$ cat config.mk
export PLATFORM = ihp-sg13g2
export DESIGN_NAME = fbc_loop_sequencer
export DESIGN_NICKNAME = d
export VERILOG_FILES = /design/src/rtl/fbc_seq_pkg.sv /design/src/rtl/fbc_period_tick.sv /design/src/rtl/fbc_loop_sequencer.sv
export SDC_FILE = /design/constraint.sdc
export NUM_CORES = 1
export LEC_CHECK = 0
export BUFFER_PORTS_ARGS = -buffer_cell sg13g2_buf_2
export CORE_ASPECT_RATIO = 1.2
export CORE_MARGIN = 20
export CORE_UTILIZATION = 40
export CTS_CLUSTER_SIZE = 8
export DETAILED_ROUTE_END_ITERATION = 12
export HOLD_SLACK_MARGIN = 0.15
export SLEW_MARGIN = 20
export SYNTH_ARGS = -nofsm -noshare
export SYNTH_HDL_FRONTEND = slang
export SYNTH_SLANG_ARGS = --single-unit
$ cat constraint.sdc
create_clock -name clk_i -period 2.5 [get_ports clk_i]
set_input_delay 0.125 -clock clk_i [delete_from_list [all_inputs] [get_ports clk_i]]
set_output_delay 0.125 -clock clk_i [all_outputs]
set_load 0.02 [all_outputs]
$ cat src/rtl/fbc_seq_pkg.sv
// Shared encodings and constants for the FBC loop sequencer.
// State and mode values are visible on state_o / mode_o, so they must stay fixed.
package fbc_seq_pkg;

  typedef enum logic [2:0] {
    ST_IDLE       = 3'd0,
    ST_WAIT_UFEED = 3'd1,
    ST_WAIT_PID   = 3'd2,
    ST_DAC_WR     = 3'd3
  } state_e;

  typedef enum logic [1:0] {
    MODE_OFF    = 2'd0,
    MODE_BIAS   = 2'd1,
    MODE_CALI   = 2'd2,
    MODE_CLOSED = 2'd3
  } mode_e;

  localparam int unsigned MIN_PERIOD_DEF = 63;
  localparam logic [15:0] CNT_SAT        = 16'hFFFF;

  function automatic logic [15:0] sat_inc(input logic [15:0] v);
    return (v == CNT_SAT) ? v : v + 16'd1;
  endfunction

endpackage

$ cat src/rtl/fbc_period_tick.sv
// Free-running period counter; emits a registered one-cycle tick each period.
// Periods shorter than MIN_PERIOD are clamped so the loop cannot be overdriven.
module fbc_period_tick
  import fbc_seq_pkg::*;
#(
  parameter int unsigned MIN_PERIOD = MIN_PERIOD_DEF
) (
  input  logic        clk_i,
  input  logic        rst_i,
  input  logic [31:0] period_i,
  output logic        tick_o
);

  localparam logic [31:0] MIN_P = 32'(MIN_PERIOD);

  logic [31:0] cnt_q, cnt_d, limit;
  logic        tick_q, tick_d;

  // period_i is read live, so a new value applies at the next compare
  always_comb begin
    limit  = (period_i < MIN_P) ? MIN_P : period_i;
    tick_d = (cnt_q >= limit);
    cnt_d  = tick_d ? '0 : cnt_q + 32'd1;
  end

  always_ff @(posedge clk_i) begin
    if (rst_i) begin
      cnt_q  <= '0;
      tick_q <= 1'b0;
    end else begin
      cnt_q  <= cnt_d;
      tick_q <= tick_d;
    end
  end

  assign tick_o = tick_q;

endmodule

$ cat src/rtl/fbc_loop_sequencer.sv
// One FBC control iteration per tick: Ufeed read, PID start/capture, DAC write.
// Chooses calibration, bias or PID data each period and keeps timeout/overrun stats.
module fbc_loop_sequencer
  import fbc_seq_pkg::*;
#(
  parameter int unsigned TIMEOUT_CYC = 64,
  parameter int unsigned SETTLE_TRIG = 16,
  parameter int unsigned MIN_PERIOD  = MIN_PERIOD_DEF
) (
  input  logic        clk_i,
  input  logic        rst_i,
  input  logic        loop_en_i,
  input  logic        cali_en_i,
  input  logic [31:0] period_i,
  input  logic [15:0] bias_voltage_i,
  input  logic [15:0] cali_uop_i,
  output logic        ufeed_rd_o,
  input  logic        ufeed_vld_i,
  output logic        pid_start_o,
  input  logic        pid_done_i,
  input  logic [15:0] pid_data_i,
  output logic        dac_wr_o,
  output logic [15:0] dac_data_o,
  input  logic        dac_ready_i,
  output logic [2:0]  state_o,
  output logic [1:0]  mode_o,
  output logic [15:0] timeout_cnt_o,
  output logic [15:0] overrun_cnt_o
);

  localparam int unsigned SW = $clog2(SETTLE_TRIG + 1);
  localparam int unsigned WW = $clog2(TIMEOUT_CYC + 1);
  localparam logic [SW-1:0] SETTLE_MAX = SW'(SETTLE_TRIG);
  localparam logic [WW-1:0] WAIT_LAST  = WW'(TIMEOUT_CYC - 1);

  logic          tick;
  state_e        state_q;
  mode_e         mode_d, mode_q;
  logic [SW-1:0] settle_q;
  logic [WW-1:0] wait_q;
  logic          ufeed_rd_q, pid_start_q, dac_wr_q;
  logic [15:0]   dac_data_q, timeout_q, overrun_q;

  fbc_period_tick #(.MIN_PERIOD(MIN_PERIOD)) u_tick (
    .clk_i    (clk_i),
    .rst_i    (rst_i),
    .period_i (period_i),
    .tick_o   (tick)
  );

  always_comb begin
    mode_d = MODE_OFF;
    if (cali_en_i)                            mode_d = MODE_CALI;
    else if (loop_en_i && settle_q < SETTLE_MAX) mode_d = MODE_BIAS;
    else if (loop_en_i)                       mode_d = MODE_CLOSED;
  end

  always_ff @(posedge clk_i) begin
    if (rst_i) begin
      state_q     <= ST_IDLE;
      mode_q      <= MODE_OFF;
      settle_q    <= '0;
      wait_q      <= '0;
      ufeed_rd_q  <= 1'b0;
      pid_start_q <= 1'b0;
      dac_wr_q    <= 1'b0;
      dac_data_q  <= '0;
      timeout_q   <= '0;
      overrun_q   <= '0;
    end else begin
      mode_q      <= mode_d;
      ufeed_rd_q  <= 1'b0;
      pid_start_q <= 1'b0;

      if (!loop_en_i || cali_en_i)
        settle_q <= '0;
      else if (tick && state_q == ST_IDLE && mode_d == MODE_BIAS)
        settle_q <= settle_q + 1'b1;

      // iterations are never queued: a busy tick is just counted
      if (tick && state_q != ST_IDLE)
        overrun_q <= sat_inc(overrun_q);

      case (state_q)
        ST_IDLE: begin
          if (tick) begin
            case (mode_d)
              MODE_CALI, MODE_BIAS: begin
                state_q    <= ST_DAC_WR;
                dac_wr_q   <= 1'b1;
                dac_data_q <= (mode_d == MODE_CALI) ? cali_uop_i : bias_voltage_i;
              end
              MODE_CLOSED: begin
                state_q    <= ST_WAIT_UFEED;
                ufeed_rd_q <= 1'b1;
                wait_q     <= '0;
              end
              default: ;
            endcase
          end
        end
        ST_WAIT_UFEED: begin
          wait_q <= wait_q + 1'b1;
          if (mode_d != MODE_CLOSED) begin
            state_q <= ST_IDLE;
          end else if (ufeed_vld_i) begin
            state_q     <= ST_WAIT_PID;
            pid_start_q <= 1'b1;
            wait_q      <= '0;
          end else if (wait_q == WAIT_LAST) begin
            state_q   <= ST_IDLE;
            timeout_q <= sat_inc(timeout_q);
          end
        end
        ST_WAIT_PID: begin
          wait_q <= wait_q + 1'b1;
          if (mode_d != MODE_CLOSED) begin
            state_q <= ST_IDLE;
          end else if (pid_done_i) begin
            state_q    <= ST_DAC_WR;
            dac_wr_q   <= 1'b1;
            dac_data_q <= pid_data_i;
          end else if (wait_q == WAIT_LAST) begin
            state_q   <= ST_IDLE;
            timeout_q <= sat_inc(timeout_q);
          end
        end
        ST_DAC_WR: begin
          if (dac_ready_i) begin
            state_q  <= ST_IDLE;
            dac_wr_q <= 1'b0;
          end
        end
        default: state_q <= ST_IDLE;
      endcase
    end
  end

  assign ufeed_rd_o    = ufeed_rd_q;
  assign pid_start_o   = pid_start_q;
  assign dac_wr_o      = dac_wr_q;
  assign dac_data_o    = dac_data_q;
  assign state_o       = state_q;
  assign mode_o        = mode_q;
  assign timeout_cnt_o = timeout_q;
  assign overrun_cnt_o = overrun_q;

endmodule

; Word level (Yosys, flattened, before mapping)
; Cells that the tools add are included.
[word_totals]
register_bits = 101
input_bits = 87
output_inout_bits = 56
word_cells = 106
[classes]
add_sub_neg = 5
n_lt_le_gt_ge = 3
eq_ne = 20
mux = 39
n_bitwise = 4
reduce_logical = 23
[ops]
columns = operator, count
row1 = $mux 16, 11
row2 = $pmux 16 s2, 2
row3 = $add 16x1->16 const B, 2
row4 = $add 32x1->32 const B, 1
row5 = $eq 16x16->1 const B, 2
row6 = $ge 32x32->1, 1
row7 = $lt 32x6->1 const B, 1
row8 = $mux 32, 1
row9 = $mux 7, 4
row10 = $mux 3, 7
row11 = $pmux 7 s3, 1
row12 = $ne 2x2->1 const B, 7
row13 = $pmux 3 s4, 1
row14 = $reduce_and 5->1, 2
row15 = $reduce_bool 3->1, 3
row16 = $add 7x1->7 const B, 1
row17 = $eq 7x6->1 const B, 1
row18 = $mux 1, 7
row19 = $eq 3x2->1 const B, 2
row20 = $mux 2, 3
row21 = $ne 2x1->1 const B, 3
row22 = $pmux 3 s2, 1
row23 = $reduce_and 3->1, 2
row24 = $reduce_and 6->1, 1
row25 = 16 further kinds, 27

; Longest topological paths before layout
; Gate-level depths: netlist of run 1.
[depth]
depth_word = 9
depth_mapped = 11
depth_no_buf = 7

; Modules after synthesis
; A second synthesis of run 1 with hierarchy kept.
[hier_totals]
hier_cells = 754
area_unflattened_um2 = 11182.0
[by_module_without_submodules]
columns = mod, n_inst, cells_each, area_per_inst_um2, seq_area_each_um2
row1 = fbc_loop_sequencer, 1, 469, 7041.6, 3282.2
row2 = fbc_period_tick, 1, 285, 4140.3, 1616.6

; Least setup slack after synthesis of run 1
; No wires, ideal clock.
[synth_path]
path_type = reg2reg
start = register wait_q[1]
end = register timeout_q[5] (netlist: timeout_cnt_o[5])
setup_ns = 0.122
arrival_ns = 1.336
required_time_ns = 2.378
setup_slack_ns = 1.042
path_stages_with_launch = 10
n_path_buf = 2
period_less_slack_ns = 1.458
cell_sequence = dfrbpq_1 > and4_1 > buf_4 > nand4_1 > nor4_2 > nor2b_2 > buf_8 > nand3_1 > xor2_1 > nor2_1
[synth_via]
elab_chain_len = 5
word_cells_on_any_way = 7
cone_classes = eq/ne: 1 / mux: 6
[synth_lines]
columns = element, line
row1 = start: declaration, fbc_loop_sequencer.sv:40  ; logic [WW-1:0] wait_q;
row2 = start signal: assignment, fbc_loop_sequencer.sv:103  ; wait_q <= wait_q + 1'b1;
row3 = start signal: assignment, fbc_loop_sequencer.sv:116  ; wait_q <= wait_q + 1'b1;
row4 = $eq 7x6->1 (*), "fbc_loop_sequencer.sv:110, fbc_loop_sequencer.sv:123"
row5 = $mux 16 (*), --
row6 = $mux 16 (on tied branches) (2 in a row), --
row7 = $pmux 16 s2 (*), --
row8 = end signal: assignment, fbc_loop_sequencer.sv:112  ; timeout_q <= sat_inc(timeout_q);
row9 = end signal: assignment, fbc_loop_sequencer.sv:125  ; timeout_q <= sat_inc(timeout_q);
row10 = end: declaration, fbc_loop_sequencer.sv:42  ; logic [15:0] dac_data_q, timeout_q, overrun_q;
; Every way passes the cells marked *; elsewhere a longest branch is shown, timed or not. The select of a mux whose other input is x is not followed.
; A chain may end at the register's enable or synchronous reset.

; Worst setup path after layout of run 1
[layout_path]
start = register state_q[0] (netlist: state_o[0])
end = register dac_data_q[15] (netlist: dac_data_o[15])
[layout_via]
elab_chain_len = 3
word_cells_on_any_way = 9
cone_classes = eq/ne: 5 / mux: 1 / reduce/logical: 3
[layout_lines]
columns = element, line
row1 = start: declaration, fbc_loop_sequencer.sv:37  ; state_e state_q;
row2 = start signal: assignment, fbc_loop_sequencer.sv:60  ; state_q <= ST_IDLE;
row3 = start signal: assignment, fbc_loop_sequencer.sv:89  ; state_q <= ST_DAC_WR;
row4 = start signal: assignment, fbc_loop_sequencer.sv:94  ; state_q <= ST_WAIT_UFEED;
row5 = $eq 3x2->1 / $logic_not 3->1 (equally long branches), fbc_loop_sequencer.sv:84  ; case (state_q)
row6 = "$ne 2x2->1 (no line), or another cell as far along", --
row7 = $reduce_and 5->1 (no line), --
row8 = end signal: assignment, fbc_loop_sequencer.sv:91  ; dac_data_q <= (mode_d == MODE_CALI) ? cali_uop_i : bias_voltage_i;
row9 = end signal: assignment, fbc_loop_sequencer.sv:122  ; dac_data_q <= pid_data_i;
row10 = end: declaration, fbc_loop_sequencer.sv:42
; Parallel ways exist; a longest one is shown, timed or not.

==> results of run 1 <==
==> where the power goes <==
group / internal, mW / total (mW) / switching [mW]
registers: 2.20 / 2.22 / 0.0202
clock network: 0.972 / 1.45 / 0.481
logic: 0.281 / 0.571 / 0.290
==> sequential cells by signal (all words and copies together), names as in the netlist <==
signal	count
u_tick.cnt_q	32
dac_data_o	16
overrun_cnt_o	16
timeout_cnt_o	16
wait_q	7
settle_q	5
mode_o	2
state_o	2
dac_wr_o	1
pid_start_o	1
u_tick.tick_o	1
ufeed_rd_o	1
==> repair_timing <==
| action | in CTS | in global routing |
|---|---|---|
| hold endpoints to repair | 29 | 0 |
| resized for setup | 0 | 0 |
| hold buffers | 36 | 0 |
==> through the flow <==
step	instances	hold WS, ns	setup slack [ns]	cell area [um^2]
floorplan	830	0.224	1.04	11800
global placement	960	0.290	0.693	12800
detailed placement	960	0.293	0.649	12800
CTS	1025	0.159	0.675	14200
global route	1025	0.180	0.502	14200
finish	1025	0.185	0.653	14200
==> worst paths after layout <==
path / start / endpoint / slack [ns] / cells after the start
worst max-delay path: state_o[0] / dac_data_o[15] / 0.65 / 10
worst min-delay path: dac_ready_i / state_o[0] / 0.19 / 5
worst max register to register: state_o[0] / dac_data_o[15] / 0.65 / 10
worst min register to register: overrun_cnt_o[4] / overrun_cnt_o[4] / 0.30 / 2
==> worst reg2reg max path, stage delays in order (launching register included) <==
cell           delay (ns)
dfrbpq_1             0.23
buf_1                0.15
nor2b_1              0.10
buf_1                0.19
buf_1                0.21
buf_1                0.20
nand2_1              0.08
o21ai_1              0.05
dlygate4sd3_1        0.40
nand2_1              0.06
a21oi_1              0.07
==> layout by cell type (no fill, tap or decap), types with 2 or more instances in the layout <==
cell,count
nor2b_1,39
nand3_1,22
buf_2,143
or4_1,2
nor3_2,3
nand4_1,22
xor2_1,29
buf_1,32
nand3b_1,3
a21oi_1,65
dfrbpq_1,100
and4_1,12
inv_1,41
and4_2,2
nor2_1,64
xnor2_1,41
dlygate4sd3_1,36
nor3_1,11
tiehi,100
o21ai_1,33
a22oi_1,9
nand2b_1,46
and3_1,12
nand2_1,65
nor2b_2,2
and2_1,43
a221oi_1,7
a21o_1,4
nor4_1,12
buf_16,16
==> metal layers <==
metal   wire length [um]  share of wire, %  vias to the layer above
Metal1                 -                 -                     3006
Metal2             12700                56                     2383
Metal3              9450                42                       73
Metal4               453               2.0                        4
Metal5                 7             0.031                        -
==> final cells by class <==
type                    instances  share of cell area (%)
flip-flops and latches        100                    34.4
clock buffers                  17                    5.26
repair buffers                211                    14.9
inverters                      29                    1.11
multi-input cells             555                    38.7
tie cells                     101                    5.15
clock inverters                12                   0.459
==> cell families after synthesis <==
| logic type | share of synthesized area, % |
|---|---|
| buf+inv | 5.69 |
| simple gates | 30.4 |
| flops | 44.3 |
| xor+xnor | 9.19 |
| other cells | 0.131 |
| compound gates | 10.3 |
==> metrics.md, run 1 <==
| Metric | Value |
|---|---|
| Status | `finished with violations` |
| N_diodes | `0` |
| TritonCTS buffer count | `17` |
| Total iterations of the first detailed-routing run | `4` |
| Core Region | `26900 um^2` |
| Share of cells above drive strength 1 | `16.8%` |
| Register bit total from synthesis | `100` |
| CP Max Fanout | `8` |
| Total power | `4.25 mW` |
| Max Cap Viol | `0` |
| Post-synth top area share | `44.3%` |
| Tcrit/Tclk final | `73.9%` |
| Most numerous cell in the Yosys netlist | `dfrbpq_1` |
| Max-fanout violation count | `1` |
| Iter 0 DRT Violations | `222` |
| Post-Route WL | `22.6 mm` |
| Clk_skew | `0.00429 ns` |
| Register Area | `4900 um^2` |
| Tot GR Track Use | `7.21%` |
| Highest clock rate | `0.541 GHz` |
| GR peak layer | `Metal2` |
| Post-route antenna net violation count | `0` |
| Metal3 Resource Use GR | `10.6%` |
| Nets | `1102` |
| Post-Syn Area per Cell | `15.1 um^2` |
| Root buf cell | `buf_8` |
| Top delay family on crit path | `buffers and inverters` |
| Synth area leader | `dfrbpq_1` |
| Maximum number of pins on one net before global-route repair | `17` |
| Number of global-route vias before repair | `5493` |
| Skew-Pair Late Insertion Delay | `0.30 ns` |
| Die Footprint | `42600 um^2` |
| Number of antenna violations at the first check in global routing | `0` |
| Slowest cell on crit path | `dlygate4sd3_1` |
| TritonCTS clock tree | `built` |
| Critical Path End Type | `flip-flop` |
| Port Buffers | `141` |
| Crit-path max cell delay | `0.40 ns` |
| Area growth, synth to finish | `28.7%` |
| Die Width | `192 um` |
| Starting Density | `41.2%` |
| Worst vdd ir | `2.91 mV` |
| Lkg Pwr | `858 nW` |
| Metal2 Usage GRT | `19.1%` |
| Metal4 Resource Use GR | `0.0743%` |
| WP data arrival | `2.02 ns` |
| GPL Wtd Cong | `0.532` |
| PwrDens | `298 nW/um^2` |
| I/O pin count | `143` |
| Taps Inserted | `0` |
| Top area cells in the synthesized netlist | `dfrbpq_1, xnor2_1, a21oi_1, nand2_1, nor2_1` |
| Post-CTS Setup Bufs | `0` |
| Routed vias | `5466` |
| Slew headroom | `85.4%` |
| Gate Count Post-Synth | `731` |
| Sink Count | `100` |
| Req. time, crit path | `2.67 ns` |
| Netlist cell types | `38` |
| Ranking of synthesized cells by instance count | `dfrbpq_1, a21oi_1, nand2_1, nor2_1, nand2b_1` |
| Final Hold Viols | `0` |
| Clk buf depth | `2` |
| Worst-Margin Slew | `0.366 ns` |
| Drt drc | `0` |
| Wire per inst | `22.0 um` |
| Htree depth | `4` |
| # setup viols final | `0` |
| Grt total ovfl | `0` |
| Fillers | `1566` |
| First-pass GRT wire length | `35.3 mm` |
| Detail-routed via count per cell | `5.33` |
| RSZ-0062 raised after global routing | `no` |
| Mapped Area | `11100 um^2` |
| Startpoint Class | `flip-flop` |
| Critical path class | `reg -> reg` |
| Top FF cell, synth | `dfrbpq_1` |
| Slew Limit Fails | `0` |
| Setup TNS | `0 ns` |
| Hold WC Path Type | `in -> reg` |
| Row count | `47` |
| Final cell utilization of the core | `53.0%` |
| YS warnings | `1` |
| Worst-path cell chain | `buf_1 > nor2b_1 > buf_1 > buf_1 > buf_1 > nand2_1 > o21ai_1 > dlygate4sd3_1 > nand2_1 > a21oi_1` |
| Die height | `222 um` |
| Tmin final | `1.85 ns` |
| Worst-path clk slew | `0.03 ns` |
| Failing checks | `fanout limit` |
| Sum of buffers and inverters on the critical path | `5` |
| Sequential share of the synthesized area | `44.3%` |
| Hpwl dp | `17.8 mm` |
| Multi-input gate area | `5510 um^2` |
| Most frequent cell on the critical path | `buf_1` |
No activity file was read; power rests on OpenSTA's default activity.
==> inputs of run 2 (changes only) <==
- clock period: 2.5 -> 1.7 ns (I/O delays scaled with it)
==> run 2 against run 1 <==
Against the previous run: the run still ends with fanout limit unresolved; combinational power increased by 50%; wire length increased by 0.91%; die area unchanged; via count increased by 0.79%; setup slack got worse by 0.55 ns; core utilization increased by 0.83 points; clock skew decreased by 0.00057 ns; clock power increased by 48%; count of clock-buffer cells in the layout unchanged; register-to-register slack got worse by 0.55 ns; cell area increased by 1.6%; sequential share of layout area decreased by 0.53 points.
==> metrics.md, run 2 (same netlist as run 1, synthesis figures left out) <==
| Metric | Value |
|---|---|
| Max Cap Viol | `0` |
| N_diodes | `0` |
| Clk buf depth | `2` |
| Req. time, crit path | `1.88 ns` |
| WP data arrival | `1.78 ns` |
| Max-fanout violation count | `1` |
| # setup viols final | `0` |
| Core Region | `26900 um^2` |
| Failing checks | `fanout limit` |
| Fillers | `1539` |
| Maximum number of pins on one net before global-route repair | `17` |
| Detail-routed via count per cell | `5.28` |
| Worst-path clk slew | `0.03 ns` |
| Die Footprint | `42600 um^2` |
| Largest Register | `u_tick.cnt_q` |
| Worst vdd ir | `7.33 mV` |
| PwrDens | `434 nW/um^2` |
| Post-Route WL | `22.8 mm` |
| Status | `finished with violations` |
| CP Max Fanout | `6` |
| Slew headroom | `89.5%` |
| Port Buffers | `141` |
| Cells after DPL | `967` |
| Slew Limit Fails | `0` |
| Max reg flops | `32` |
| Grt total ovfl | `0` |
| Nets | `1120` |
| Die height | `222 um` |
| Critical Path End Type | `flip-flop` |
| Hold WC Path Type | `in -> reg` |
| Area growth, synth to finish | `30.8%` |
| Tcrit/Tclk final | `93.9%` |
| Multi-input gate area | `5520 um^2` |
| Starting Density | `41.2%` |
| Number of global-route vias before repair | `5452` |
| Tmin final | `1.60 ns` |
| Routed vias | `5509` |
| Skew-Pair Late Insertion Delay | `0.30 ns` |
| Share of cells above drive strength 1 | `17.4%` |
| Iter 0 DRT Violations | `199` |
| GPL Wtd Cong | `0.540` |
| Htree depth | `4` |
| Drt drc | `0` |
| Critical path class | `reg -> reg` |
| TritonCTS buffer count | `17` |
| Tot GR Track Use | `7.15%` |
| Most frequent cells in the layout | `buf_2, dfrbpq_1, tiehi` |
| Total iterations of the first detailed-routing run | `5` |
| Metal3 WL post-DR | `9.50 mm` |
| Finished Layout Cells | `1043` |
| TritonCTS clock tree | `built` |
| Hpwl dp | `17.8 mm` |
| Most common cell after layout, fill and taps aside | `buf_2` |
| Taps Inserted | `0` |
| Register Area | `4900 um^2` |
| Root buf cell | `buf_8` |
| Number of antenna violations at the first check in global routing | `0` |
| Wl on Metal2 | `12.6 mm` |
| Startpoint Class | `flip-flop` |
| Clk_skew | `0.00372 ns` |
| DR top layer | `Metal4` |
| Wire per inst | `21.9 um` |
| Worst-Margin Slew | `0.264 ns` |
| First-pass GRT wire length | `35.2 mm` |
| Total power | `6.27 mW` |
| Lkg Pwr | `852 nW` |
| Sink Count | `100` |
| DR WL Metal4 | `642 um` |
| I/O pin count | `143` |
| Worst reg2reg setup slack | `0.10 ns` |
| Final Hold Viols | `0` |
| Highest clock rate | `0.626 GHz` |
| Post-route antenna net violation count | `0` |
| Die Width | `192 um` |
| Row count | `47` |
==> run 2: cell count changes in the layout (fill, tap and decap cells not counted) <==
cell	previous run	this run
buf_1	32	36
buf_2	143	150
buf_4	0	1
buf_8	1	2
dlygate4sd3_1	36	41
nor4_1	12	11
nor4_2	1	2
==> run 2: what timing repair did <==
item,in CTS,in global routing
setup endpoints to repair,0,41
hold buffers,41,0
setup buffers,0,6
gates resized for setup,0,5
hold endpoints to repair,33,0
==> run 2: area by class of cell <==
| class | count | share of cell area, % |
|---|---|---|
| clock buffers | 17 | 5.18 |
| clock inverters | 12 | 0.452 |
| inverters | 29 | 1.09 |
| multi-input cells | 555 | 38.2 |
| flip-flops and latches | 100 | 33.9 |
| tie cells | 101 | 5.07 |
| repair buffers | 229 | 16.1 |
==> run 2: final timing paths <==
path	from	endpoint	cells past startpoint
worst max-delay path	u_tick.cnt_q[27]	u_tick.cnt_q[31]	9
worst min-delay path	bias_voltage_i[6]	dac_data_o[6]	6
worst max register to register	u_tick.cnt_q[27]	u_tick.cnt_q[31]	9
worst min register to register	dac_data_o[2]	dac_data_o[2]	2
==> run 2: through the flow <==
stage	instance area (um^2)	setup slack, ns	hold WS (ns)	setup TNS [ns]	utilization, %
6_report	14500	0.104	0.165	0	53.8
5_1_grt	14500	-0.0424	0.171	-0.513	53.8
4_1_cts	14400	0.0193	0.152	0	53.6
3_5_place_dp	12900	0.115	0.274	0	48.0
3_3_place_gp	12900	0.124	0.270	0	48.0
2_1_floorplan	11800	0.242	0.184	0	-
==> run 2: critical path, stage by stage, from the launching register on <==
cell and delay, ns:
dfrbpq_1 0.19, xnor2_1 0.10, nand4_1 0.21, nor4_2 0.21, and4_1 0.22, and3_1 0.13, a221oi_1 0.07, buf_2 0.13
buf_1 0.13, and2_1 0.09
==> run 2: layer usage <==
layer / global-route usage, % / vias to the layer above
Metal1: - / 3040
Metal3: 10.6 / 105
Metal2: 18.9 / 2364
Metal4: 0.138 / 0
Metal5: 0 / -
==> run 2: where the power goes <==
part / internal (mW) / switching (mW)
logic: 0.431 / 0.424
clock network: 1.43 / 0.716
registers: 3.24 / 0.0323
total: 5.10 / 1.17
==> inputs of run 3 (changes only) <==
- CORE_MARGIN: 20 -> 35
==> run 3 against run 2 <==
Against the previous run: the flow still finishes with violations (fanout limit); critical path depth is 1 higher; setup slack worse by 0.014 ns; core utilization up 0.48 points; sequential power barely moved; critical path type unchanged; largest power group unchanged.
==> metrics.md, run 3 (same netlist as run 1, synthesis figures left out) <==
| Metric | Value |
|---|---|
| Status | `finished with violations` |
| Failing checks | `fanout limit` |
| Final Hold Viols | `0` |
| Htree depth | `4` |
| R2r startpoint | `u_tick.cnt_q[29]` |
| Wire per inst | `24.4 um` |
| Root buf cell | `buf_8` |
| Slew Limit Fails | `0` |
| Clk buf depth | `2` |
| RSZ-0062 raised after global routing | `no` |
| Worst reg2reg setup slack | `0.09 ns` |
| Slew headroom | `89.9%` |
| Most frequent cells in the layout | `buf_2, dfrbpq_1, tiehi` |
| PwrDens | `426 nW/um^2` |
| Critical path class | `reg -> reg` |
| Die height | `252 um` |
| Final instance area | `14600 um^2` |
| Max reg flops | `32` |
| Total power | `6.24 mW` |
| Switch Pwr | `1.19 mW` |
| Highest clock rate | `0.621 GHz` |
| Lkg Pwr | `850 nW` |
| Pre-CTS setup slack | `0.0285 ns` |
| Multi-input gate area | `5510 um^2` |
| Maximum number of pins on one net before global-route repair | `17` |
| Min-Delay Endpoint | `u_tick.tick_o` |
| Fillers | `1536` |
| First-pass GRT wire length | `38.7 mm` |
| Post-Route WL | `25.8 mm` |
| Starting Density | `41.0%` |
| WP data arrival | `1.80 ns` |
| Port Buffers | `141` |
| Hpwl dp | `20.3 mm` |
| Max Cap Viol | `0` |
| Critical Path End Type | `flip-flop` |
| Worst vdd ir | `13.4 mV` |
| Tot GR Track Use | `6.10%` |
| Taps Inserted | `0` |
| Die Width | `222 um` |
| Req. time, crit path | `1.89 ns` |
| Number of antenna violations at the first check in global routing | `0` |
| Setup TNS | `0 ns` |
| Setup WS post-layout | `0.0897 ns` |
| Finished Layout Cells | `1057` |
| Largest Register | `u_tick.cnt_q` |
| CP Max Fanout | `8` |
| Gate power share | `12.9%` |
| Clk pwr share | `34.7%` |
| Most common cell after layout, fill and taps aside | `buf_2` |
| Sink Count | `100` |
| Startpoint Class | `flip-flop` |
| N_diodes | `0` |
| Worst-path clk slew | `0.03 ns` |
| Int Pwr | `5.05 mW` |
| R2R cell count | `10` |
| Core Region | `26900 um^2` |
| Sequential Power Share | `52.4%` |
| Die Footprint | `55900 um^2` |
| Post-route antenna net violation count | `0` |
| Cell Area, Placed | `13000 um^2` |
| Register Area | `4900 um^2` |
| TritonCTS clock tree | `built` |
| Tcrit/Tclk final | `94.7%` |
| Hold Path Stages | `6` |
| I/O pin count | `143` |
| Skew-Pair Late Insertion Delay | `0.30 ns` |
| Grt total ovfl | `0` |
| Detail-routed via count per cell | `5.31` |
| FF-to-FF End | `u_tick.cnt_q[1]` |
| Nets | `1134` |
| GPL Wtd Cong | `0.572` |
| Row count | `47` |
| Iter 0 DRT Violations | `229` |
| Drt drc | `0` |
| Number of global-route vias before repair | `5684` |
| Hold WC Path Type | `in -> reg` |
| Max-fanout violation count | `1` |
| Routed vias | `5609` |
| Cells after DPL | `977` |
| Tmin final | `1.61 ns` |
| Min-delay src | `period_i[23]` |
| # setup viols final | `0` |
| Area growth, synth to finish | `32.3%` |
| Share of cells above drive strength 1 | `16.9%` |
| Clk_skew | `0.00432 ns` |
| Total iterations of the first detailed-routing run | `4` |
| Net switching fraction of the power | `19.0%` |
| Worst-Margin Slew | `0.252 ns` |
| TritonCTS buffer count | `17` |
[run 3: cell types whose count changed in the layout (fill, tap and decap cells not counted), sizes merged]
cell and change:
buf +5, dlygate4sd3 +9
[run 3: area by class of cell]
| cell class | instances | area share [%] |
|---|---|---|
| timing repair buffer | 243 | 17.2 |
| multi-input combinational | 555 | 37.7 |
| tie | 101 | 5.01 |
| inverter | 29 | 1.08 |
| clock inverter | 12 | 0.446 |
| sequential | 100 | 33.5 |
| clock buffer | 17 | 5.12 |
[run 3: power by group through the flow]
stage	registers [mW]	clock network (mW)	logic, mW
floorplan	3.30	0	0.463
global route	3.28	2.31	0.892
CTS	3.27	2.22	0.791
detailed placement	3.30	0	0.646
finish	3.27	2.16	0.805
global placement	3.30	0	0.643
[run 3: worst max-delay path by stage]
| stage | from | cells past startpoint | end | slack (ns) |
|---|---|---|---|---|
| after CTS | u_tick.cnt_q[27] | 10 | u_tick.cnt_q[9] | 0.05 |
| after global routing | u_tick.cnt_q[29] | 10 | u_tick.cnt_q[2] | 0.009 |
| after global placement | period_i[29] | 11 | u_tick.cnt_q[8] | 0.11 |
| after detailed placement | period_i[29] | 11 | u_tick.cnt_q[9] | 0.03 |
| final | u_tick.cnt_q[29] | 10 | u_tick.cnt_q[1] | 0.09 |
| after floorplan | wait_q[1] | 9 | timeout_cnt_o[5] | 0.24 |
[run 3: routing by layer]
metal   track usage [%]  up-vias  routed length, um
Metal1                -     3069                  -
Metal2             15.6     2480              14400
Metal3             9.35       60              11100
Metal4                0        0                319
Metal5                0        -                  0
[run 3: through the flow]
| step | hold WS, ns | utilization, % |
|---|---|---|
| after global placement | 0.260 | 48.2 |
| after floorplan | 0.184 | - |
| after detailed placement | 0.268 | 48.2 |
| final | 0.249 | 54.3 |
| after CTS | 0.224 | 54.2 |
| after global routing | 0.268 | 54.3 |
[run 3: worst max-delay path: stages, from the launching register on]
cell      delay (ns)
dfrbpq_1        0.21
nand2b_1        0.11
nand4_1         0.11
nor4_1          0.18
buf_1           0.12
and4_1          0.19
and3_1          0.14
a221oi_1        0.11
buf_2           0.14
buf_4           0.10
and2_1          0.07
[run 3: repair_timing]
item / 4_1_cts / 5_1_grt
hold buffers: 50 / 0
setup endpoints to repair: 0 / 14
setup buffers: 0 / 1
gates resized for setup: 0 / 3
endpoints found under the hold margin: 45 / 0
